==> config.mk <==
export PLATFORM = ihp-sg13g2
export DESIGN_NAME = div
export DESIGN_NICKNAME = d
export VERILOG_FILES = /design/src/rtl/div_pkg.sv /design/src/rtl/cla_32.sv /design/src/rtl/div_control.sv /design/src/rtl/div.sv
export SDC_FILE = /design/constraint.sdc
export NUM_CORES = 1
export LEC_CHECK = 0
export ABC_AREA = 1
export CAP_MARGIN = 15
export CORE_ASPECT_RATIO = 1.1
export CORE_MARGIN = 20
export CORE_UTILIZATION = 61
export DETAILED_ROUTE_END_ITERATION = 10
export DONT_BUFFER_PORTS = 1
export HOLD_SLACK_MARGIN = 0.08
export PLACE_DENSITY = 0.76
export SLEW_MARGIN = 15
export SYNTH_ARGS = -nofsm -noshare
export SYNTH_HDL_FRONTEND = slang
export SYNTH_SLANG_ARGS = --single-unit
==> constraint.sdc <==
create_clock -name clock -period 13.31 [get_ports clock]
set_input_delay 0.6655 -clock clock [delete_from_list [all_inputs] [get_ports clock]]
set_output_delay 0.6655 -clock clock [all_outputs]
set_load 0.1 [all_outputs]
==> src/rtl/div_pkg.sv <==
// Shared constants and types for the multi-cycle signed divider.
// Iteration count, counter width, state encoding and magnitude helper.
package div_pkg;

  localparam int unsigned DIV_ITERS = 32;
  localparam int unsigned DIV_CNT_W = 6;
  localparam logic [31:0] INT_MIN   = 32'h8000_0000;
  localparam logic [31:0] NEG_ONE   = 32'hFFFF_FFFF;

  typedef enum logic {
    ITER = 1'b0,
    DONE = 1'b1
  } div_state_e;

  // Two's-complement magnitude; INT_MIN maps to itself as unsigned 2^31.
  function automatic logic [31:0] abs32(input logic [31:0] x);
    return x[31] ? (~x + 32'd1) : x;
  endfunction

endpackage

==> src/rtl/cla_32.sv <==
// 32-bit carry-lookahead adder built from eight 4-bit lookahead groups.
// Groups ripple their carry; each group resolves its internal carries in parallel.
module cla_32 (
  input  logic [31:0] a_i,
  input  logic [31:0] b_i,
  input  logic        cin_i,
  output logic [31:0] sum_o,
  output logic        cout_o
);

  logic [31:0] g;
  logic [31:0] p;
  logic [32:0] c;

  assign g = a_i & b_i;
  assign p = a_i ^ b_i;
  assign c[0] = cin_i;

  for (genvar k = 0; k < 8; k++) begin : g_grp
    localparam int B = 4 * k;
    assign c[B+1] = g[B] | (p[B] & c[B]);
    assign c[B+2] = g[B+1] | (p[B+1] & g[B])
                  | (p[B+1] & p[B] & c[B]);
    assign c[B+3] = g[B+2] | (p[B+2] & g[B+1])
                  | (p[B+2] & p[B+1] & g[B])
                  | (p[B+2] & p[B+1] & p[B] & c[B]);
    assign c[B+4] = g[B+3] | (p[B+3] & g[B+2])
                  | (p[B+3] & p[B+2] & g[B+1])
                  | (p[B+3] & p[B+2] & p[B+1] & g[B])
                  | (p[B+3] & p[B+2] & p[B+1] & p[B] & c[B]);
  end

  assign sum_o  = p ^ c[31:0];
  assign cout_o = c[32];

endmodule

==> src/rtl/div_control.sv <==
// Sequencer for the divider: step counter plus ITER/DONE state.
// A high ctr_rst restarts the sequence; stepping begins on the first low edge.
module div_control
  import div_pkg::*;
(
  input  logic clock,
  input  logic ctr_rst,
  output logic step_en,
  output logic last_step,
  output logic done
);

  localparam logic [DIV_CNT_W-1:0] LAST_CNT = DIV_CNT_W'(DIV_ITERS - 1);

  div_state_e           state_q;
  logic [DIV_CNT_W-1:0] cnt_q;

  // Count restoring steps; the step at LAST_CNT retires into DONE.
  always_ff @(posedge clock) begin
    if (ctr_rst) begin
      cnt_q   <= '0;
      state_q <= ITER;
    end else if (state_q == ITER) begin
      cnt_q <= cnt_q + 1'b1;
      if (cnt_q == LAST_CNT) state_q <= DONE;
    end
  end

  assign step_en   = ~ctr_rst & (state_q == ITER);
  assign last_step = step_en & (cnt_q == LAST_CNT);
  assign done      = (state_q == DONE);

endmodule

==> src/rtl/div.sv <==
// Multi-cycle signed 32-bit restoring divider, one quotient bit per clock.
// Quotient truncates toward zero; flags divide-by-zero and INT_MIN / -1.
module div
  import div_pkg::*;
(
  input  logic        clock,
  input  logic        ctr_rst,
  input  logic [31:0] data_operandA,
  input  logic [31:0] data_operandB,
  output logic [31:0] data_result,
  output logic        data_exception,
  output logic        data_resultRDY
);

  logic [31:0] quo_q;
  logic [31:0] dvs_q;
  logic [31:0] rem_q;
  logic        sa_q;
  logic        sb_q;
  logic        ovf_q;
  logic [31:0] res_q;
  logic        exc_q;
  logic        rdy_q;

  logic        step_en;
  logic        last_step;
  logic        done;

  logic [31:0] trial;
  logic [31:0] diff;
  logic        sub_co;
  logic        t_neg;
  logic [31:0] quo_d;
  logic [31:0] rem_d;
  logic [31:0] quo_neg;
  logic        neg_co_unused;
  logic        dz;
  logic [31:0] res_d;

  div_control u_ctrl (
    .clock     (clock),
    .ctr_rst   (ctr_rst),
    .step_en   (step_en),
    .last_step (last_step),
    .done      (done)
  );

  // Remainder is always below the divisor, so its dropped top bit is zero.
  assign trial = {rem_q[30:0], quo_q[31]};

  cla_32 u_sub (
    .a_i    (trial),
    .b_i    (~dvs_q),
    .cin_i  (1'b1),
    .sum_o  (diff),
    .cout_o (sub_co)
  );

  assign t_neg = ~(rem_q[31] ^ sub_co);
  assign quo_d = {quo_q[30:0], ~t_neg};
  assign rem_d = t_neg ? trial : diff;

  cla_32 u_neg (
    .a_i    (~quo_d),
    .b_i    (32'h0),
    .cin_i  (1'b1),
    .sum_o  (quo_neg),
    .cout_o (neg_co_unused)
  );

  assign dz    = (dvs_q == 32'h0);
  assign res_d = dz ? 32'h0 : ((sa_q ^ sb_q) ? quo_neg : quo_d);

  // Load operands on ctr_rst, step while iterating, register result on last step.
  always_ff @(posedge clock) begin
    if (ctr_rst) begin
      quo_q <= abs32(data_operandA);
      dvs_q <= abs32(data_operandB);
      rem_q <= '0;
      sa_q  <= data_operandA[31];
      sb_q  <= data_operandB[31];
      ovf_q <= (data_operandA == INT_MIN) & (data_operandB == NEG_ONE);
      res_q <= '0;
      exc_q <= 1'b0;
      rdy_q <= 1'b0;
    end else if (step_en) begin
      quo_q <= quo_d;
      rem_q <= rem_d;
      if (last_step) begin
        res_q <= res_d;
        exc_q <= dz | ovf_q;
        rdy_q <= 1'b1;
      end
    end
  end

  assign data_result    = res_q;
  assign data_exception = exc_q;
  assign data_resultRDY = rdy_q & done;

endmodule
==> ihp-sg13g2_excerpts/config.mk <==
# From ihp-sg13g2/config.mk (excerpt)
# A value set with ?= is a default, which the design's own settings replace.
export DONT_USE_CELLS += \
sg13g2_lgcp_1 \
sg13g2_sighold \
sg13g2_slgcp_1 \
sg13g2_dfrbp_2
export CORE_MARGIN ?= 17.5
export PLACE_DENSITY ?= 0.65
export MIN_ROUTING_LAYER    ?= Metal2
export MAX_ROUTING_LAYER    ?= Metal5
==> ihp-sg13g2_excerpts/tech.lef <==
# From ihp-sg13g2/lef/sg13g2_tech.lef (excerpt)
LAYER Metal2
  TYPE ROUTING ;
  DIRECTION VERTICAL ;
  PITCH 0.48 ;
  WIDTH 0.20 ;
END Metal2
LAYER Metal3
  TYPE ROUTING ;
  DIRECTION HORIZONTAL ;
  PITCH 0.42 ;
  WIDTH 0.20 ;
END Metal3
LAYER Metal4
  TYPE ROUTING ;
  DIRECTION VERTICAL ;
  PITCH 0.48 ;
  WIDTH 0.20 ;
END Metal4
LAYER Metal5
  TYPE ROUTING ;
  DIRECTION HORIZONTAL ;
  PITCH 0.42 ;
  WIDTH 0.20 ;
END Metal5
# From ihp-sg13g2/lef/sg13g2_stdcell.lef (excerpt)
SITE CoreSite
  CLASS CORE ;
  SIZE 0.48 BY 3.78 ;
END CoreSite
==> ihp-sg13g2_excerpts/setRC.tcl <==
# From ihp-sg13g2/setRC.tcl (excerpt)
# kohm/um and pF/um, for estimates until the routed wires are extracted.
set_layer_rc -layer Metal2 -resistance 2.53519E-03 -capacitance 1.69121E-04
set_layer_rc -layer Metal3 -resistance 1.54329E-03 -capacitance 1.82832E-04
set_layer_rc -layer Metal4 -resistance 6.31424E-04 -capacitance 1.66454E-04
set_layer_rc -layer Metal5 -resistance 6.84051E-04 -capacitance 8.57431E-05
set_wire_rc -signal -resistance 2.07259E-03 -capacitance 1.73072E-04
set_wire_rc -clock -resistance 2.48603E-03 -capacitance 1.44812E-04
==> ihp-sg13g2_excerpts/cells.lib <==
/* Parts of the Liberty data used for synthesis and timing (excerpt, values as in the source).
   Cells: for some kinds of gate, the type with the most instances after synthesis of the first run.
   It also covers part of the worst setup path after synthesis of the first run. Some of that path's
   arcs have their delay table, with only the index points near the path's slews and loads. Further
   tables are examples, with their first few index points only. Other cells, attributes and tables
   are omitted. */
/* ihp-sg13g2/lib/sg13g2_stdcell_typ_1p20V_25C.lib */
library (sg13g2_stdcell_typ_1p20V_25C) {
  delay_model : table_lookup;
  capacitive_load_unit (1,pf);
  leakage_power_unit : "1pW";
  time_unit : "1ns";
  voltage_unit : "1V";
  input_threshold_pct_fall : 50;
  input_threshold_pct_rise : 50;
  nom_temperature : 25;
  nom_voltage : 1.2;
  output_threshold_pct_fall : 50;
  output_threshold_pct_rise : 50;
  slew_lower_threshold_pct_fall : 20;
  slew_lower_threshold_pct_rise : 20;
  slew_upper_threshold_pct_fall : 80;
  slew_upper_threshold_pct_rise : 80;
  operating_conditions (sg13g2_stdcell_typ_1p20V_25C) {
    process : 1;
    temperature : 25;
    voltage : 1.2;
  }
  lu_table_template (TIMING_DELAY_7x7ds1) {
    variable_1 : input_net_transition;
    variable_2 : total_output_net_capacitance;
  }
  power_lut_template (passive_POWER_7x1ds1) {
    variable_1 : input_transition_time;
  }
  cell (sg13g2_a21oi_1) {
    area : 9.072;
    cell_leakage_power : 114.477;
    pin (Y) {
      direction : "output";
      function : "!((A1*A2)+B1)";
      max_capacitance : 0.3;
    }
    pin (A1) {
      direction : "input";
      capacitance : 0.00301392;
    }
    pin (A2) {
      direction : "input";
      capacitance : 0.00304949;
    }
    pin (B1) {
      direction : "input";
      capacitance : 0.00287829;
    }
  }
  cell (sg13g2_a21oi_2) {
    area : 14.5152;
    pin (Y) {
      direction : "output";
      function : "!((A1*A2)+B1)";
      max_capacitance : 0.6;
      timing () {
        related_pin : "A1";
        timing_sense : negative_unate;
        timing_type : combinational;
        cell_rise (TIMING_DELAY_7x7ds1) {
          index_1 ("0.0186, 0.0966, 0.174");
          index_2 ("0.001, 0.0468, 0.078");
          values ( \
            "0.0426892, 0.17852, 0.269002", \
            "0.0672979, 0.210893, 0.301835", \
            "0.0802396, 0.238021, 0.330107" \
          );
        }
      }
    }
    pin (A1) {
      direction : "input";
      capacitance : 0.00581304;
    }
    pin (A2) {
      direction : "input";
      capacitance : 0.00608028;
    }
    pin (B1) {
      direction : "input";
      capacitance : 0.00564011;
    }
  }
  cell (sg13g2_dfrbpq_1) {
    area : 48.9888;
    cell_leakage_power : 510.516;
    pin (Q) {
      direction : "output";
      function : "IQ";
      max_capacitance : 0.3;
      timing () {
        related_pin : "CLK";
        timing_sense : non_unate;
        timing_type : rising_edge;
        cell_rise (TIMING_DELAY_7x7ds1) {
          index_1 ("0.0186, 0.0966");
          index_2 ("0.001, 0.0234");
          values ( \
            "0.156312, 0.221556", \
            "0.193883, 0.259702" \
          );
        }
      }
    }
    pin (CLK) {
      direction : "input";
      capacitance : 0.00276968;
      internal_power () {
        rise_power (passive_POWER_7x1ds1) {
          index_1 ("0.0186, 0.0966, 0.174");
          values ( \
            "0.0110468, 0.0106605, 0.0106869" \
          );
        }
      }
    }
    pin (D) {
      direction : "input";
      capacitance : 0.00141962;
    }
    pin (RESET_B) {
      direction : "input";
      capacitance : 0.00508666;
    }
    ff (IQ,IQN) {
      clear : "RESET_B'";
      clocked_on : "CLK";
      next_state : "D";
    }
  }
  cell (sg13g2_inv_1) {
    area : 5.4432;
    cell_leakage_power : 63.0032;
    pin (Y) {
      direction : "output";
      function : "!(A)";
      max_capacitance : 0.3;
    }
    pin (A) {
      direction : "input";
      capacitance : 0.00286745;
    }
  }
  cell (sg13g2_inv_2) {
    area : 7.2576;
    pin (Y) {
      direction : "output";
      function : "!(A)";
      max_capacitance : 0.6;
      timing () {
        related_pin : "A";
        timing_sense : negative_unate;
        timing_type : combinational;
        cell_fall (TIMING_DELAY_7x7ds1) {
          index_1 ("0.0186, 0.0966");
          index_2 ("0.001, 0.0468, 0.078");
          values ( \
            "0.0173028, 0.0716669, 0.106156", \
            "0.0342181, 0.117249, 0.15504" \
          );
        }
      }
    }
    pin (A) {
      direction : "input";
      capacitance : 0.00567488;
    }
  }
  cell (sg13g2_nand2_1) {
    area : 7.2576;
    cell_leakage_power : 81.2456;
    pin (Y) {
      direction : "output";
      function : "!(A*B)";
      max_capacitance : 0.3;
    }
    pin (A) {
      direction : "input";
      capacitance : 0.00288593;
    }
    pin (B) {
      direction : "input";
      capacitance : 0.00297812;
    }
  }
  cell (sg13g2_nand3_1) {
    area : 9.072;
    pin (Y) {
      direction : "output";
      function : "!(A*B*C)";
      max_capacitance : 0.3;
      timing () {
        related_pin : "B";
        timing_sense : negative_unate;
        timing_type : combinational;
        cell_fall (TIMING_DELAY_7x7ds1) {
          index_1 ("0.0186, 0.0966");
          index_2 ("0.001, 0.0234");
          values ( \
            "0.0533148, 0.188643", \
            "0.0793009, 0.223065" \
          );
        }
      }
    }
    pin (A) {
      direction : "input";
      capacitance : 0.00287977;
    }
    pin (B) {
      direction : "input";
      capacitance : 0.00300949;
    }
    pin (C) {
      direction : "input";
      capacitance : 0.00297917;
    }
  }
  cell (sg13g2_nor2_1) {
    area : 7.2576;
    cell_leakage_power : 82.9235;
    pin (Y) {
      direction : "output";
      function : "!(A+B)";
      max_capacitance : 0.3;
    }
    pin (A) {
      direction : "input";
      capacitance : 0.00304068;
    }
    pin (B) {
      direction : "input";
      capacitance : 0.00291906;
    }
  }
  cell (sg13g2_nor2_2) {
    area : 10.8864;
    pin (Y) {
      direction : "output";
      function : "!(A+B)";
      max_capacitance : 0.3;
      timing () {
        related_pin : "B";
        timing_sense : negative_unate;
        timing_type : combinational;
        cell_rise (TIMING_DELAY_7x7ds1) {
          index_1 ("0.0186, 0.0966");
          index_2 ("0.001, 0.0234, 0.039");
          values ( \
            "0.0310609, 0.0993172, 0.144975", \
            "0.0515849, 0.133242, 0.179925" \
          );
        }
      }
    }
    pin (A) {
      direction : "input";
      capacitance : 0.00580332;
    }
    pin (B) {
      direction : "input";
      capacitance : 0.00560432;
    }
  }
  cell (sg13g2_nor3_2) {
    area : 16.3296;
    pin (Y) {
      direction : "output";
      function : "!(A+B+C)";
      max_capacitance : 0.6;
      timing () {
        related_pin : "C";
        timing_sense : negative_unate;
        timing_type : combinational;
        cell_rise (TIMING_DELAY_7x7ds1) {
          index_1 ("0.0186, 0.0966, 0.174");
          index_2 ("0.001, 0.0468, 0.078");
          values ( \
            "0.0462979, 0.253526, 0.390759", \
            "0.0695274, 0.282839, 0.420789", \
            "0.0837911, 0.313448, 0.451341" \
          );
        }
      }
    }
    pin (A) {
      direction : "input";
      capacitance : 0.00575969;
    }
    pin (B) {
      direction : "input";
      capacitance : 0.0057518;
    }
    pin (C) {
      direction : "input";
      capacitance : 0.00557185;
    }
  }
  cell (sg13g2_o21ai_1) {
    area : 9.072;
    pin (Y) {
      direction : "output";
      function : "!((A1+A2)*B1)";
      max_capacitance : 0.3;
      timing () {
        related_pin : "A1";
        timing_sense : negative_unate;
        timing_type : combinational;
        cell_fall (TIMING_DELAY_7x7ds1) {
          index_1 ("0.0186, 0.0966");
          index_2 ("0.001, 0.0234");
          values ( \
            "0.0463427, 0.141384", \
            "0.0732122, 0.176555" \
          );
        }
      }
    }
    pin (A1) {
      direction : "input";
      capacitance : 0.00337155;
    }
    pin (A2) {
      direction : "input";
      capacitance : 0.0033406;
    }
    pin (B1) {
      direction : "input";
      capacitance : 0.00320963;
    }
  }
}
# After elaboration in Yosys (flattened, before gate mapping)
# Cells that the tools add are included.
[totals]
output_inout_bits = 34
wordCells = 323
reg_bits = 140
[op_classes]
n_eq_ne = 3
add_sub_neg = 3
n_reduce_logical = 3
bitwise = 293
muxes = 9
[op_table]
columns = ["op", "count"]
rows = [
  ["1-bit bitwise AND", 200],
  ["32-bit 2-to-1 mux", 6],
  ["32-bit inverter", 4],
  ["32-bit bitwise XOR", 3],
  ["1-bit bitwise OR", 81],
  ["32-bit by 1-bit adder with 32-bit output, second input constant", 2],
  ["32-bit == test, second input constant", 2],
  ["32-bit bitwise AND", 1],
  ["32-bit logical NOT", 1],
  ["31-bit 2-to-1 mux", 1],
  ["6-bit by 1-bit adder with 6-bit output, second input constant", 1],
  ["6-bit by 5-bit == test with 1-bit output, second input constant", 1],
  ["1-bit 2-to-1 mux", 2],
  ["1-bit inverter", 2],
  ["2-bit AND reduction", 1],
  ["2-bit nonzero test", 1],
  ["1-bit bitwise XOR", 2],
]

# Longest topological paths before layout
# Gate-level depths: netlist of the first run.
[logic_depth]
word_depth = 36
mapped_depth = 67
ltp_nobuf = 67

# Modules after synthesis
# Synthesis of the first run repeated with hierarchy kept, for this count alone.
[unflattened]
cells_unflattened = 1404
hier_area_um2 = 18139.7
[modules_own_cells]
columns = ["module", "cells_each", "area_each_um2", "n_inst"]
rows = [
  ["div", 961, 13533.0, 1],
  ["cla_32", 199, 1975.9, 2],
  ["div_control", 45, 655.0, 1],
]

# Worst setup path before layout of the first run
# No wires, ideal clock.
[synth_path]
path_kind = "register to register"
from = "register dvs_q[0]"
to = "register res_q[31], in the netlist data_result[31]"
arrival_time_ns = 4.407
period_less_slack_ns = 4.532
required_ns = 13.186
path_slack_ns = 8.778
stages_incl_launch_ff = 67
cell_sequence = "dfrbpq_1 > inv_2 > nor2_2 > o21ai_1 > nand2_2 > nand2_2 > nand2_2 > nand2_2 > nand2_2 > nand2_2 > nand2_2 > nand2_2 > nand2_2 > nand2_2 > nand2_2 > nand2_2 > nand2_2 > nand2_2 > [... 31 more ...] > nand2_2 > nand2_2 > nand4_1 > nor3_2 > nand4_1 > nor3_2 > nand4_1 > nor3_2 > nand4_1 > nor3_2 > nand4_1 > nor3_2 > nand4_1 > nand2_2 > nand4_1 > nand3_1 > nand3_1 > a21oi_2"
[synth_via]
elab_chain_cells = 32
[synth_lines]
columns = ["element", "line", "rtl"]
rows = [
  ["from (decl)", "div.sv:16", "logic [31:0] dvs_q;"],
  ["from (signal assigned)", "div.sv:78", "dvs_q <= abs32(data_operandB);"],
  ["32-bit inverter", "div.sv:53", ".b_i (~dvs_q),"],
  ["32-bit bitwise AND", "cla_32.sv:15", "assign g = a_i & b_i;"],
  ["1-bit bitwise AND", "cla_32.sv:29", "| (p[B+3] & p[B+2] & p[B+1] & g[B])"],
  ["1-bit bitwise OR", "cla_32.sv:29", ""],
  ["1-bit bitwise OR", "cla_32.sv:30", "| (p[B+3] & p[B+2] & p[B+1] & p[B] & c[B]);"],
  ["1-bit bitwise AND", "cla_32.sv:30", ""],
  ["1-bit bitwise OR", "cla_32.sv:30", ""],
  ["1-bit bitwise AND", "cla_32.sv:30", ""],
  ["[... 10 more ...]", "n/a", ""],
  ["1-bit bitwise OR", "cla_32.sv:30", ""],
  ["1-bit bitwise XOR", "div.sv:59", "assign t_neg = ~(rem_q[31] ^ sub_co);"],
  ["32-bit inverter", "div.sv:64", ".a_i (~quo_d),"],
  ["1-bit bitwise AND (7 in series)", "cla_32.sv:30", ""],
  ["1-bit bitwise AND", "cla_32.sv:26", "| (p[B+2] & p[B+1] & p[B] & c[B]);"],
  ["32-bit bitwise XOR", "cla_32.sv:33", "assign sum_o = p ^ c[31:0];"],
  ["32-bit 2-to-1 mux", "div.sv:72", "assign res_d = dz ? 32'h0 : ((sa_q ^ sb_q) ? quo_neg : quo_d);"],
  ["32-bit 2-to-1 mux *", "div.sv:72", ""],
  ["to (signal assigned)", "div.sv:90", "res_q <= res_d;"],
  ["to (decl)", "div.sv:21", "logic [31:0] res_q;"],
]
# Mark *: on every way between the ends. The rest lies on a longest branch, timed or not.
# A chain may end at the register's enable or synchronous reset.

# Worst setup path after layout of the first run
# Same ends and word-level chain as after synthesis.

# Use of the excerpt's cells after synthesis of the first run
[synth_cell_usage]
columns = ["cell_type", "count", "total_area_um2"]
rows = [
  ["nand2_1", 171, 1241.0],
  ["dfrbpq_1", 140, 6858.4],
  ["inv_1", 127, 691.3],
  ["a21oi_1", 117, 1061.4],
  ["nor2_1", 117, 849.1],
  ["o21ai_1", 104, 943.5],
  ["nand3_1", 55, 499.0],
  ["nor3_2", 5, 81.6],
  ["nor2_2", 2, 21.8],
  ["inv_2", 2, 14.5],
  ["a21oi_2", 1, 14.5],
  ["types not in the excerpt (15)", 341, 3809.0],
  ["all cells", 1182, 16085.2],
]

# Worst setup path after synthesis of the first run, arc by arc
# No wires, ideal clock.
[synth_launch]
path_kind = "register to register"
launch_clock_arrival_ns = 0.0000
[synth_path_arcs]
columns = ["cell_type", "arc", "edge_in_out", "input_transition_ns", "load_pF", "cell_delay_ns"]
rows = [
  ["dfrbpq_1", "CLK -> Q", "rise -> rise", 0.0000, 0.0149, 0.1878],
  ["inv_2", "A -> Y", "rise -> fall", 0.0706, 0.0086, 0.0408],
  ["nor2_2", "B -> Y", "fall -> rise", 0.0282, 0.0093, 0.0594],
  ["o21ai_1", "A1 -> Y", "rise -> fall", 0.0587, 0.0106, 0.1026],
  ["nand2_2", "A -> Y", "fall -> rise", 0.0833, 0.0057, 0.0446],
  ["nand2_2", "A -> Y", "rise -> fall", 0.0380, 0.0083, 0.0499],
  ["nand2_2", "A -> Y", "fall -> rise", 0.0405, 0.0088, 0.0381],
  ["nand2_2", "A -> Y", "rise -> fall", 0.0412, 0.0106, 0.0561],
  ["nand2_2", "A -> Y", "fall -> rise", 0.0472, 0.0057, 0.0349],
  ["nand2_2", "A -> Y", "rise -> fall", 0.0380, 0.0106, 0.0551],
  ["nand2_2", "A -> Y", "fall -> rise", 0.0467, 0.0057, 0.0348],
  ["nand2_2", "A -> Y", "rise -> fall", 0.0380, 0.0137, 0.0624],
  ["[... 43 more ...]", "n/a", "n/a", "n/a", "n/a", "n/a"],
  ["nand4_1", "A -> Y", "rise -> fall", 0.0944, 0.0082, 0.1427],
  ["nor3_2", "C -> Y", "fall -> rise", 0.1342, 0.0058, 0.0998],
  ["nand4_1", "A -> Y", "rise -> fall", 0.0901, 0.0082, 0.1412],
  ["nor3_2", "C -> Y", "fall -> rise", 0.1338, 0.0058, 0.0997],
  ["nand4_1", "A -> Y", "rise -> fall", 0.0900, 0.0111, 0.1647],
  ["nor3_2", "C -> Y", "fall -> rise", 0.1620, 0.0087, 0.1200],
  ["nand4_1", "A -> Y", "rise -> fall", 0.1108, 0.0055, 0.1246],
  ["nand2_2", "A -> Y", "fall -> rise", 0.1095, 0.0151, 0.0696],
  ["nand4_1", "A -> Y", "rise -> fall", 0.0566, 0.0086, 0.1315],
  ["nand3_1", "A -> Y", "fall -> rise", 0.1334, 0.0031, 0.0637],
  ["nand3_1", "B -> Y", "rise -> fall", 0.0495, 0.0059, 0.0937],
  ["a21oi_2", "A1 -> Y", "fall -> rise", 0.0753, 0.0014, 0.0618],
]
[synth_path_end]
arrival_time_ns = 4.4073
required_ns = 13.1856
path_slack_ns = 8.7783

==> impl_metrics.json, run 1 <==
{
  "yosys-top-cells-count": "171 x nand2_1, 140 x dfrbpq_1, 127 x inv_1",
  "drv_fanout": 1,
  "powerDensity_nw_per_um2": 78.5,
  "taps": 0,
  "die_w_um": 195,
  "avgSynthCellArea_um2": 13.6,
  "layout_worst_path_cycle_share": 0.386,
  "wire_per_inst_um": 22.1,
  "hold_class": "flop to flop",
  "gr-usage-metal3": 0.164,
  "nets": 1425,
  "drtIter0Drc": 426,
  "skew_ns": 0.0102,
  "yosys-top-cells-area": "dfrbpq_1 43%, nand2_1 7.7%, xnor2_1 7.0%",
  "maxSlewViolCount": 0,
  "startpoint_type": "flop",
  "die_height_um": 210,
  "gp_congestion": 0.552,
  "ant_nets": 0,
  "ys.flop_type": "dfrbpq_1",
  "required_ns": 13.56,
  "synth_area_leader_cell": "dfrbpq_1",
  "cts-resized-gates": 0,
  "yosys_warnings": 1,
  "syn_area_um2": 16100,
  "setup_viol": 0,
  "first_global_vias": 7705,
  "relSlewSlack": 0.805,
  "vias": 7786,
  "portBuffers": 0,
  "use_metal2": 0.243,
  "antenna_found_initial": 0,
  "insertion_delay_ns": 0.37,
  "critical_path.max_fanout": 4,
  "synth_top_area_frac": 0.426,
  "critPathSlowestCell": "dfrbpq_1",
  "fmax_mhz": 195,
  "multiInputGateArea_um2": 8090,
  "period_minus_slack_ns": 5.13,
  "peakVddDrop_mv": 1.25,
  "grt-ovfl-total": 0,
  "path_class": "flop to flop",
  "status": "finished with violations",
  "area_growth_pct": 15.4,
  "crit_top_cell": "nand2_2",
  "maxCapViolations": 0,
  "vias_per_cell": 5.69,
  "cts_buffers": 49,
  "rows": 44,
  "finalHoldViolCount": 0,
  "core-area_um2": 25700,
  "violations": "max-fanout violations",
  "cts_sinks": 140,
  "htreeDepth": 5,
  "n_antenna_cell": 0,
  "leakage_nw": 544,
  "die-area_um2": 41000,
  "clockBufferDepth": 3,
  "synth.distinct_cells": 26,
  "drive_gt1_frac": 0.0789,
  "dr.pass1.iters": 5,
  "fillers": 1268,
  "cts.clk_slew.worst_paths_ns": 0.02,
  "grt_use_metal4": 0.000975,
  "arrival_ns": 5.38,
  "routed_wirelength_um": 30300,
  "drcViolationCount": 0,
  "yosys_register_bits": 140,
  "grt_pass1_wl_um": 48400,
  "cts_root_buffer": "buf_8",
  "cp-end-kind": "flop",
  "rsz0062_at_grt": "no",
  "tns_ns": 0,
  "top_usage_layer": "Metal2",
  "hold_slack_ns": 0.288,
  "cts_tree": "built",
  "cts_setup_buffers": 0,
  "start_util": 0.626,
  "yosysSeqAreaShare": 0.426,
  "cp_slowest_stage_delay_ns": 0.22,
  "yosysMostFrequentCell": "nand2_1",
  "io_pins": 100,
  "ctsHoldBuffers": 0,
  "syn_inst": 1182,
  "tightest_slew_ns": 0.488,
  "seq_area_um2": 6860,
  "place_hpwl_um": 23500,
  "grtUsageTotal": 0.100,
  "grt_max_degree": 124
}
area by class of cell:
cell class / instances / area share
Clock buffer: 49 / 0.0810
Clock inverter: 12 / 0.00352
Inverter: 129 / 0.0380
Multi-Input combinational cell: 854 / 0.436
Sequential cell: 140 / 0.369
Tie cell: 140 / 0.0547
Timing Repair Buffer: 45 / 0.0176
path summary, 6_finish.rpt:
check | startpoint | end | slack (ns) | depth (start not counted)
setup / recovery | dvs_q[0]$_DFFE_PP_ | data_result[31]$_SDFFE_PP0P_ | 8.18 | 66
hold / removal | rdy_q$_SDFFE_PP0P_ | rdy_q$_SDFFE_PP0P_ | 0.29 | 2
setup reg to reg | dvs_q[0]$_DFFE_PP_ | data_result[31]$_SDFFE_PP0P_ | 8.18 | 66
hold reg to reg | rdy_q$_SDFFE_PP0P_ | rdy_q$_SDFFE_PP0P_ | 0.29 | 2
cells in the final DEF, fill, tap and decap left out, types with 11 or more instances in the layout:
cell type	synthesis	final
nand2_1	171	171
dfrbpq_1	140	140
tiehi	1	140
inv_1	127	139
nor2_1	117	117
a21oi_1	117	117
o21ai_1	104	104
xnor2_1	78	78
nand3_1	55	55
nand2_2	49	49
buf_1	57	45
a22oi_1	34	34
buf_8	0	33
nand3b_1	25	25
nand2b_1	20	20
nand4_1	17	17
nor3_1	16	16
buf_16	0	16
xor2_1	14	14
nor4_1	12	12
nor2b_1	11	11
per-stage QoR:
stage / total power [mW] / utilization / std cells / worst slack (ns) / instance area [µm²]
after floorplan: 0.889 / - / 1321 / 8.78 / 17100
final: 1.46 / 0.722 / 1369 / 8.18 / 18600
after global placement: 0.934 / 0.661 / 1308 / 8.43 / 17000
after global routing: 1.52 / 0.722 / 1369 / 7.57 / 18600
after CTS: 1.46 / 0.722 / 1369 / 8.19 / 18600
after detailed placement: 0.943 / 0.661 / 1308 / 8.22 / 17000
power breakdown:
part / internal (mW) / switching (mW)
clock network: 0.359 / 0.155
registers: 0.639 / 0.0312
logic: 0.106 / 0.166
total: 1.10 / 0.352
per-layer routing:
metal | wire [µm] | vias up
Metal5 | 0 | -
Metal4 | 622 | 0
Metal3 | 14000 | 120
Metal2 | 15700 | 3458
Metal1 | - | 4208
cell families after synthesis:
| family | after synthesis | share of synthesized area |
|---|---|---|
| simple gates | 501 | 0.267 |
| compound gates | 261 | 0.152 |
| flops | 140 | 0.426 |
| xor+xnor | 92 | 0.0830 |
| buf+inv | 187 | 0.0705 |
| other cells | 1 | 0.000451 |
worst max-delay path, delay by kind of cell (launching register included):
kind / cells / cell delay [ns]
simple gates: 63 / 4.56
buf+inv: 1 / 0.05
flops: 1 / 0.22
compound gates: 2 / 0.18
sequential cells by signal, summed over array words and instances (netlist names), 6 cells and up:
signal / count
data_result: 32
u_ctrl.cnt_q: 6
rem_q: 32
dvs_q: 32
quo_q: 32
(Power assumes the default switching activity.)
==> run 2, diff against run 1 <==
Settings changed: ABC_AREA 1 to 0.
Clock period 13.31 ns to 5.1 ns, I/O delays scaled along.
==> run 2 against run 1 <==
  * Cell area grew 16%
  * Synthesized cell count up 8.0%
  * Sequential share of layout area is 5.2 points lower
  * Global-route usage is 1.1 points higher
  * Die area is 10% higher
  * Non-clock buffer count is 117 higher
  * Wire length grew 27%
  * Largest power group unchanged
  * Critical endpoint is now data_result[16]$_SDFFE_PP0P_
  * Sequential power grew 140%
  * The flow still finishes with violations (max-fanout violations)
==> impl_metrics.json, run 2 <==
{
  "status": "finished with violations",
  "violations": "max-fanout violations",
  "final_common_cell": "a21oi_1",
  "path_class": "flop to flop",
  "cts_tree": "built",
  "yosys_register_bits": 140,
  "required_ns": 5.34,
  "rsz0062_at_grt": "no",
  "place_ws_ns": 2.32,
  "core-area_um2": 29200,
  "yosys-top-cells-count": "141 x a21oi_1, 140 x dfrbpq_1, 125 x o21ai_1",
  "cts.clk_slew.worst_paths_ns": 0.03,
  "io_pins": 100,
  "n_antenna_cell": 0,
  "die_height_um": 221,
  "fin_ws_ns": 2.24,
  "grt_pass1_wl_um": 59000,
  "area_growth_pct": 18.7,
  "ant_nets": 0,
  "routed_wirelength_um": 38400,
  "drtIter0Drc": 582,
  "dr.pass1.iters": 5,
  "wire_per_inst_um": 25.2,
  "peakVddDrop_mv": 5.30,
  "place_hpwl_um": 25200,
  "ys.flop_type": "dfrbpq_1",
  "die_w_um": 205,
  "cp-end-kind": "flop",
  "finalHoldViolCount": 0,
  "maxSlewViolCount": 0,
  "yosysSeqAreaShare": 0.377,
  "vias": 9279,
  "antenna_found_initial": 0,
  "gp_congestion": 0.545,
  "cts_sinks": 140,
  "first_global_vias": 8938,
  "vias_per_cell": 6.09,
  "setup_viol": 0,
  "fmax_mhz": 349,
  "insertion_delay_ns": 0.37,
  "tightest_slew_ns": 0.850,
  "synth_area_leader_cell": "dfrbpq_1",
  "yosys_warnings": 1,
  "relSlewSlack": 0.661,
  "cts_buffers": 49,
  "yosys-top-cells-area": "dfrbpq_1 38%, xnor2_1 7.6%, a21oi_1 7.0%",
  "grt_max_degree": 61,
  "synth_top_area_frac": 0.377,
  "layout_worst_path_cycle_share": 0.561,
  "leakage_nw": 611,
  "grt-ovfl-total": 0,
  "drt-metal2-wl_um": 20500,
  "avgSynthCellArea_um2": 14.3,
  "rows": 47,
  "fillers": 1332,
  "arrival_ns": 3.10,
  "start_util": 0.624,
  "syn_area_um2": 18200,
  "startpoint_type": "flop",
  "top_layer": "Metal5",
  "wl_metal3_um": 16200,
  "drv_fanout": 1,
  "layout_common_cells": "141 x a21oi_1, 140 x dfrbpq_1, 140 x tiehi",
  "drive_gt1_frac": 0.0433,
  "synth.distinct_cells": 38,
  "period_minus_slack_ns": 2.86,
  "die-area_um2": 45300,
  "syn_inst": 1277,
  "portBuffers": 0,
  "taps": 0,
  "drcViolationCount": 0,
  "yosysMostFrequentCell": "a21oi_1",
  "htreeDepth": 5,
  "powerDensity_nw_per_um2": 152,
  "clockBufferDepth": 3,
  "critical_path.max_fanout": 8,
  "route.metal4.wl_um": 1640,
  "grtUsageTotal": 0.110,
  "skew_ns": 0.0152,
  "maxCapViolations": 0,
  "cts_root_buffer": "buf_8",
  "hold_class": "primary input to flop",
  "nets": 1579,
  "tns_ns": 0
}
==> run 2: repair_timing <==
item | CTS | global route
hold buffers | 81 | 4
setup buffers | 0 | 0
hold endpoints to repair | 74 | 4
gates resized for setup | 0 | 0
==> run 2: cell type report <==
type / instances / area [µm²] / area share
Timing Repair Buffer: 162 / 1950 / 0.0901
Sequential cell: 140 / 6860 / 0.317
Inverter: 44 / 240 / 0.0111
Clock buffer: 49 / 1500 / 0.0696
Tie cell: 140 / 1020 / 0.0470
Clock inverter: 12 / 65.3 / 0.00302
Multi-Input combinational cell: 976 / 9980 / 0.462
==> run 2: path summary, 6_finish.rpt <==
check | from | to | slack [ns] | cells after the start
worst min register to register | rdy_q$_SDFFE_PP0P_ | rdy_q$_SDFFE_PP0P_ | 0.30 | 2
worst max register to register | dvs_q[5]$_DFFE_PP_ | data_result[16]$_SDFFE_PP0P_ | 2.24 | 15
worst min-delay path | ctr_rst | rem_q[16]$_SDFFE_PP0P_ | 0.08 | 3
worst max-delay path | dvs_q[5]$_DFFE_PP_ | data_result[16]$_SDFFE_PP0P_ | 2.24 | 15
==> run 2: report_power, final <==
group,internal (mW),switching [mW]
Combinational,0.171,0.168
Clock,0.936,0.408
Sequential,1.55,0.0613
Total,2.65,0.638
==> run 2: per-stage QoR <==
stage | util | hold slack, ns | total power, mW | cells | instance area, µm²
2_1_floorplan | - | 0.268 | 1.85 | 1416 | 19200
3_3_place_gp | 0.636 | 0.283 | 1.87 | 1361 | 18500
3_5_place_dp | 0.636 | 0.291 | 1.88 | 1361 | 18500
4_1_cts | 0.735 | 0.0816 | 3.28 | 1503 | 21400
5_1_grt | 0.741 | 0.0826 | 3.39 | 1523 | 21600
6_report | 0.741 | 0.0819 | 3.29 | 1523 | 21600
==> run 2: worst max-delay path, stage by stage, from the launching register on <==
cell and delay (ns):
dfrbpq_1 0.26, nor2b_1 0.14, o21ai_1 0.07, a21o_1 0.12
a221oi_1 0.25, a21o_1 0.29, a21oi_1 0.14, o21ai_1 0.14
and3_1 0.22, buf_1 0.19, buf_1 0.19, buf_1 0.18
buf_1 0.19, a21oi_1 0.10, xnor2_1 0.13, o21ai_1 0.12
==> run 2: logic make-up after synthesis <==
| family | after synthesis | synth area share |
|---|---|---|
| compound gates | 309 | 0.162 |
| xor+xnor | 145 | 0.116 |
| buf+inv | 160 | 0.0744 |
| flops | 140 | 0.377 |
| mux | 31 | 0.0309 |
| other cells | 1 | 0.000399 |
| simple gates | 491 | 0.240 |
==> run 2: per-layer routing <==
metal   global-route usage  vias to the layer above
Metal1                   -                     4760
Metal2               0.297                     4246
Metal3               0.160                      269
Metal4             0.00197                        4
Metal5                   0                        -
==> run 3, diff against run 2 <==
Settings changed: ABC_AREA 0 to 1.
Clock period 5.1 ns to 2.88 ns, I/O delays scaled along.
==> run 3 against run 2 <==
  * Critical path type unchanged
  * Clock-buffer cell count did not move
  * Die area decreased by 9.5%
  * Combinational power rose to 8.3 times the previous value
  * Power increased to 2.6 times the previous value
  * Largest cell class unchanged
  * Utilization up 19 points
  * Cell count rose by 20%
  * The run ends with negative hold slack, max-fanout violations, negative setup slack unresolved
==> impl_metrics.json, run 3 (synthesis gave the netlist of run 1 again) <==
{
  "grt_pass1_wl_um": 67400,
  "cp-end-kind": "flop",
  "critical_path.max_fanout": 3,
  "cp_slowest_stage_delay_ns": 0.21,
  "fin_util": 0.936,
  "ant_nets": 0,
  "rsz0062_at_grt": "yes",
  "crit_top_cell": "nand2_2",
  "cts.clk_slew.worst_paths_ns": 0.03,
  "die_height_um": 210,
  "required_ns": 3.12,
  "cts_tree": "built",
  "htreeDepth": 5,
  "maxSlewViolCount": 0,
  "skew_ns": 0.0153,
  "gp_congestion": 0.556,
  "die_w_um": 195,
  "grt-ovfl-total": 0,
  "relSlewSlack": 0.801,
  "finalPower_mw": 8.41,
  "powerDensity_nw_per_um2": 350,
  "critPathSlowestCell": "o21ai_1",
  "portBuffers": 0,
  "antenna_found_initial": 0,
  "n_antenna_cell": 0,
  "peakVddDrop_mv": 12.7,
  "startpoint_type": "flop",
  "place_hpwl_um": 25300,
  "fmax_mhz": 175,
  "maxCapViolations": 0,
  "layout_common_cells": "351 x buf_1, 140 x tiehi, 137 x dfrbpq_1",
  "path_class": "flop to flop",
  "cts_root_buffer": "buf_8",
  "arrival_ns": 5.97,
  "grtUsageTotal": 0.140,
  "hold_class": "primary input to flop",
  "final_common_cell": "buf_1",
  "rows": 44,
  "drive_gt1_frac": 0.159,
  "tns_ns": -108.70,
  "clockBufferDepth": 3,
  "cts_sinks": 140,
  "drcViolationCount": 0,
  "violations": "negative hold slack, max-fanout violations, negative setup slack",
  "period_minus_slack_ns": 5.73,
  "drtIter0Drc": 1466,
  "vias": 12600,
  "hold_slack_ns": -0.0532,
  "layout_worst_path_cycle_share": 1.99,
  "dr.pass1.iters": 5,
  "fin_ws_ns": -2.85,
  "setup_viol": 80,
  "die-area_um2": 41000,
  "leakage_nw": 375,
  "cts_buffers": 49,
  "first_global_vias": 9989,
  "tightest_slew_ns": 0.500,
  "finalHoldViolCount": 34,
  "grt_max_degree": 124,
  "drv_fanout": 2,
  "taps": 0,
  "io_pins": 100,
  "core-area_um2": 25700,
  "wire_per_inst_um": 33.4,
  "area_growth_pct": 49.5,
  "vias_per_cell": 6.92,
  "routed_wirelength_um": 61000,
  "nets": 1880,
  "insertion_delay_ns": 0.39,
  "start_util": 0.626,
  "status": "finished with violations"
}
-- run 3: cell count changes in the layout (fill, tap and decap cells not counted), moves of 26 or more --
cell     change
nor2_2      +26
mux2_1      -31
nand2_2    +102
xor2_1      -36
nand3_1     +39
nor3_1      -30
inv_1       +66
buf_1      +274
a21oi_1     -52
-- run 3: path summary, 6_finish.rpt --
kind / from / endpoint / slack, ns / depth (start not counted)
max: dvs_q[1]$_DFFE_PP_ / rem_q[31]$_SDFFE_PP0P_ / -2.85 / 80
min: ctr_rst / data_result[31]$_SDFFE_PP0P_ / -0.05 / 2
max reg2reg: dvs_q[1]$_DFFE_PP_ / rem_q[31]$_SDFFE_PP0P_ / -2.85 / 80
min reg2reg: u_ctrl.cnt_q[5]$_SDFFE_PP0N_ / u_ctrl.cnt_q[5]$_SDFFE_PP0N_ / 0.34 / 2
-- run 3: what timing repair did --
action | CTS | global route
setup buffers | 99 | 198
pin swaps | 16 | 76
hold endpoints to repair | 105 | 41
hold buffers | 107 | 6
endpoints found under the setup margin | 65 | 86
gates resized for setup | 38 | 131
-- run 3: layout make-up --
type                            count  area (µm²)
Clock buffer                       49        1500
Clock inverter                     12        65.3
Fill cell                         525        1650
Inverter                          129         782
Multi-Input combinational cell    854        8610
Sequential cell                   140        6860
Tie cell                          140        1020
Timing Repair Buffer              500        5210
-- run 3: critical path: cells and delay by family (launching register included) --
kind            cells  cell delay (ns)
xor+xnor            1             0.15
buf+inv            29             2.19
flops               1             0.20
compound gates      3             0.38
simple gates       47             2.69
-- run 3: metrics by stage --
step	std cells	worst slack (ns)	area (µm²)
after floorplan	1321	-1.64	17400
after global placement	1485	-1.53	18500
after detailed placement	1485	-1.72	18500
after CTS	1744	-1.69	22700
after global routing	1824	-3.08	24100
final	1824	-2.85	24100
-- run 3: per-layer routing --
layer / track usage / routed length, µm
Metal5: 0 / 519
Metal4: 0.0184 / 13600
Metal3: 0.192 / 20900
Metal2: 0.373 / 26000
-- run 3: power breakdown --
part	switching (mW)	internal, mW
clock network	0.799	1.66
registers	0.168	2.95
logic	1.51	1.32
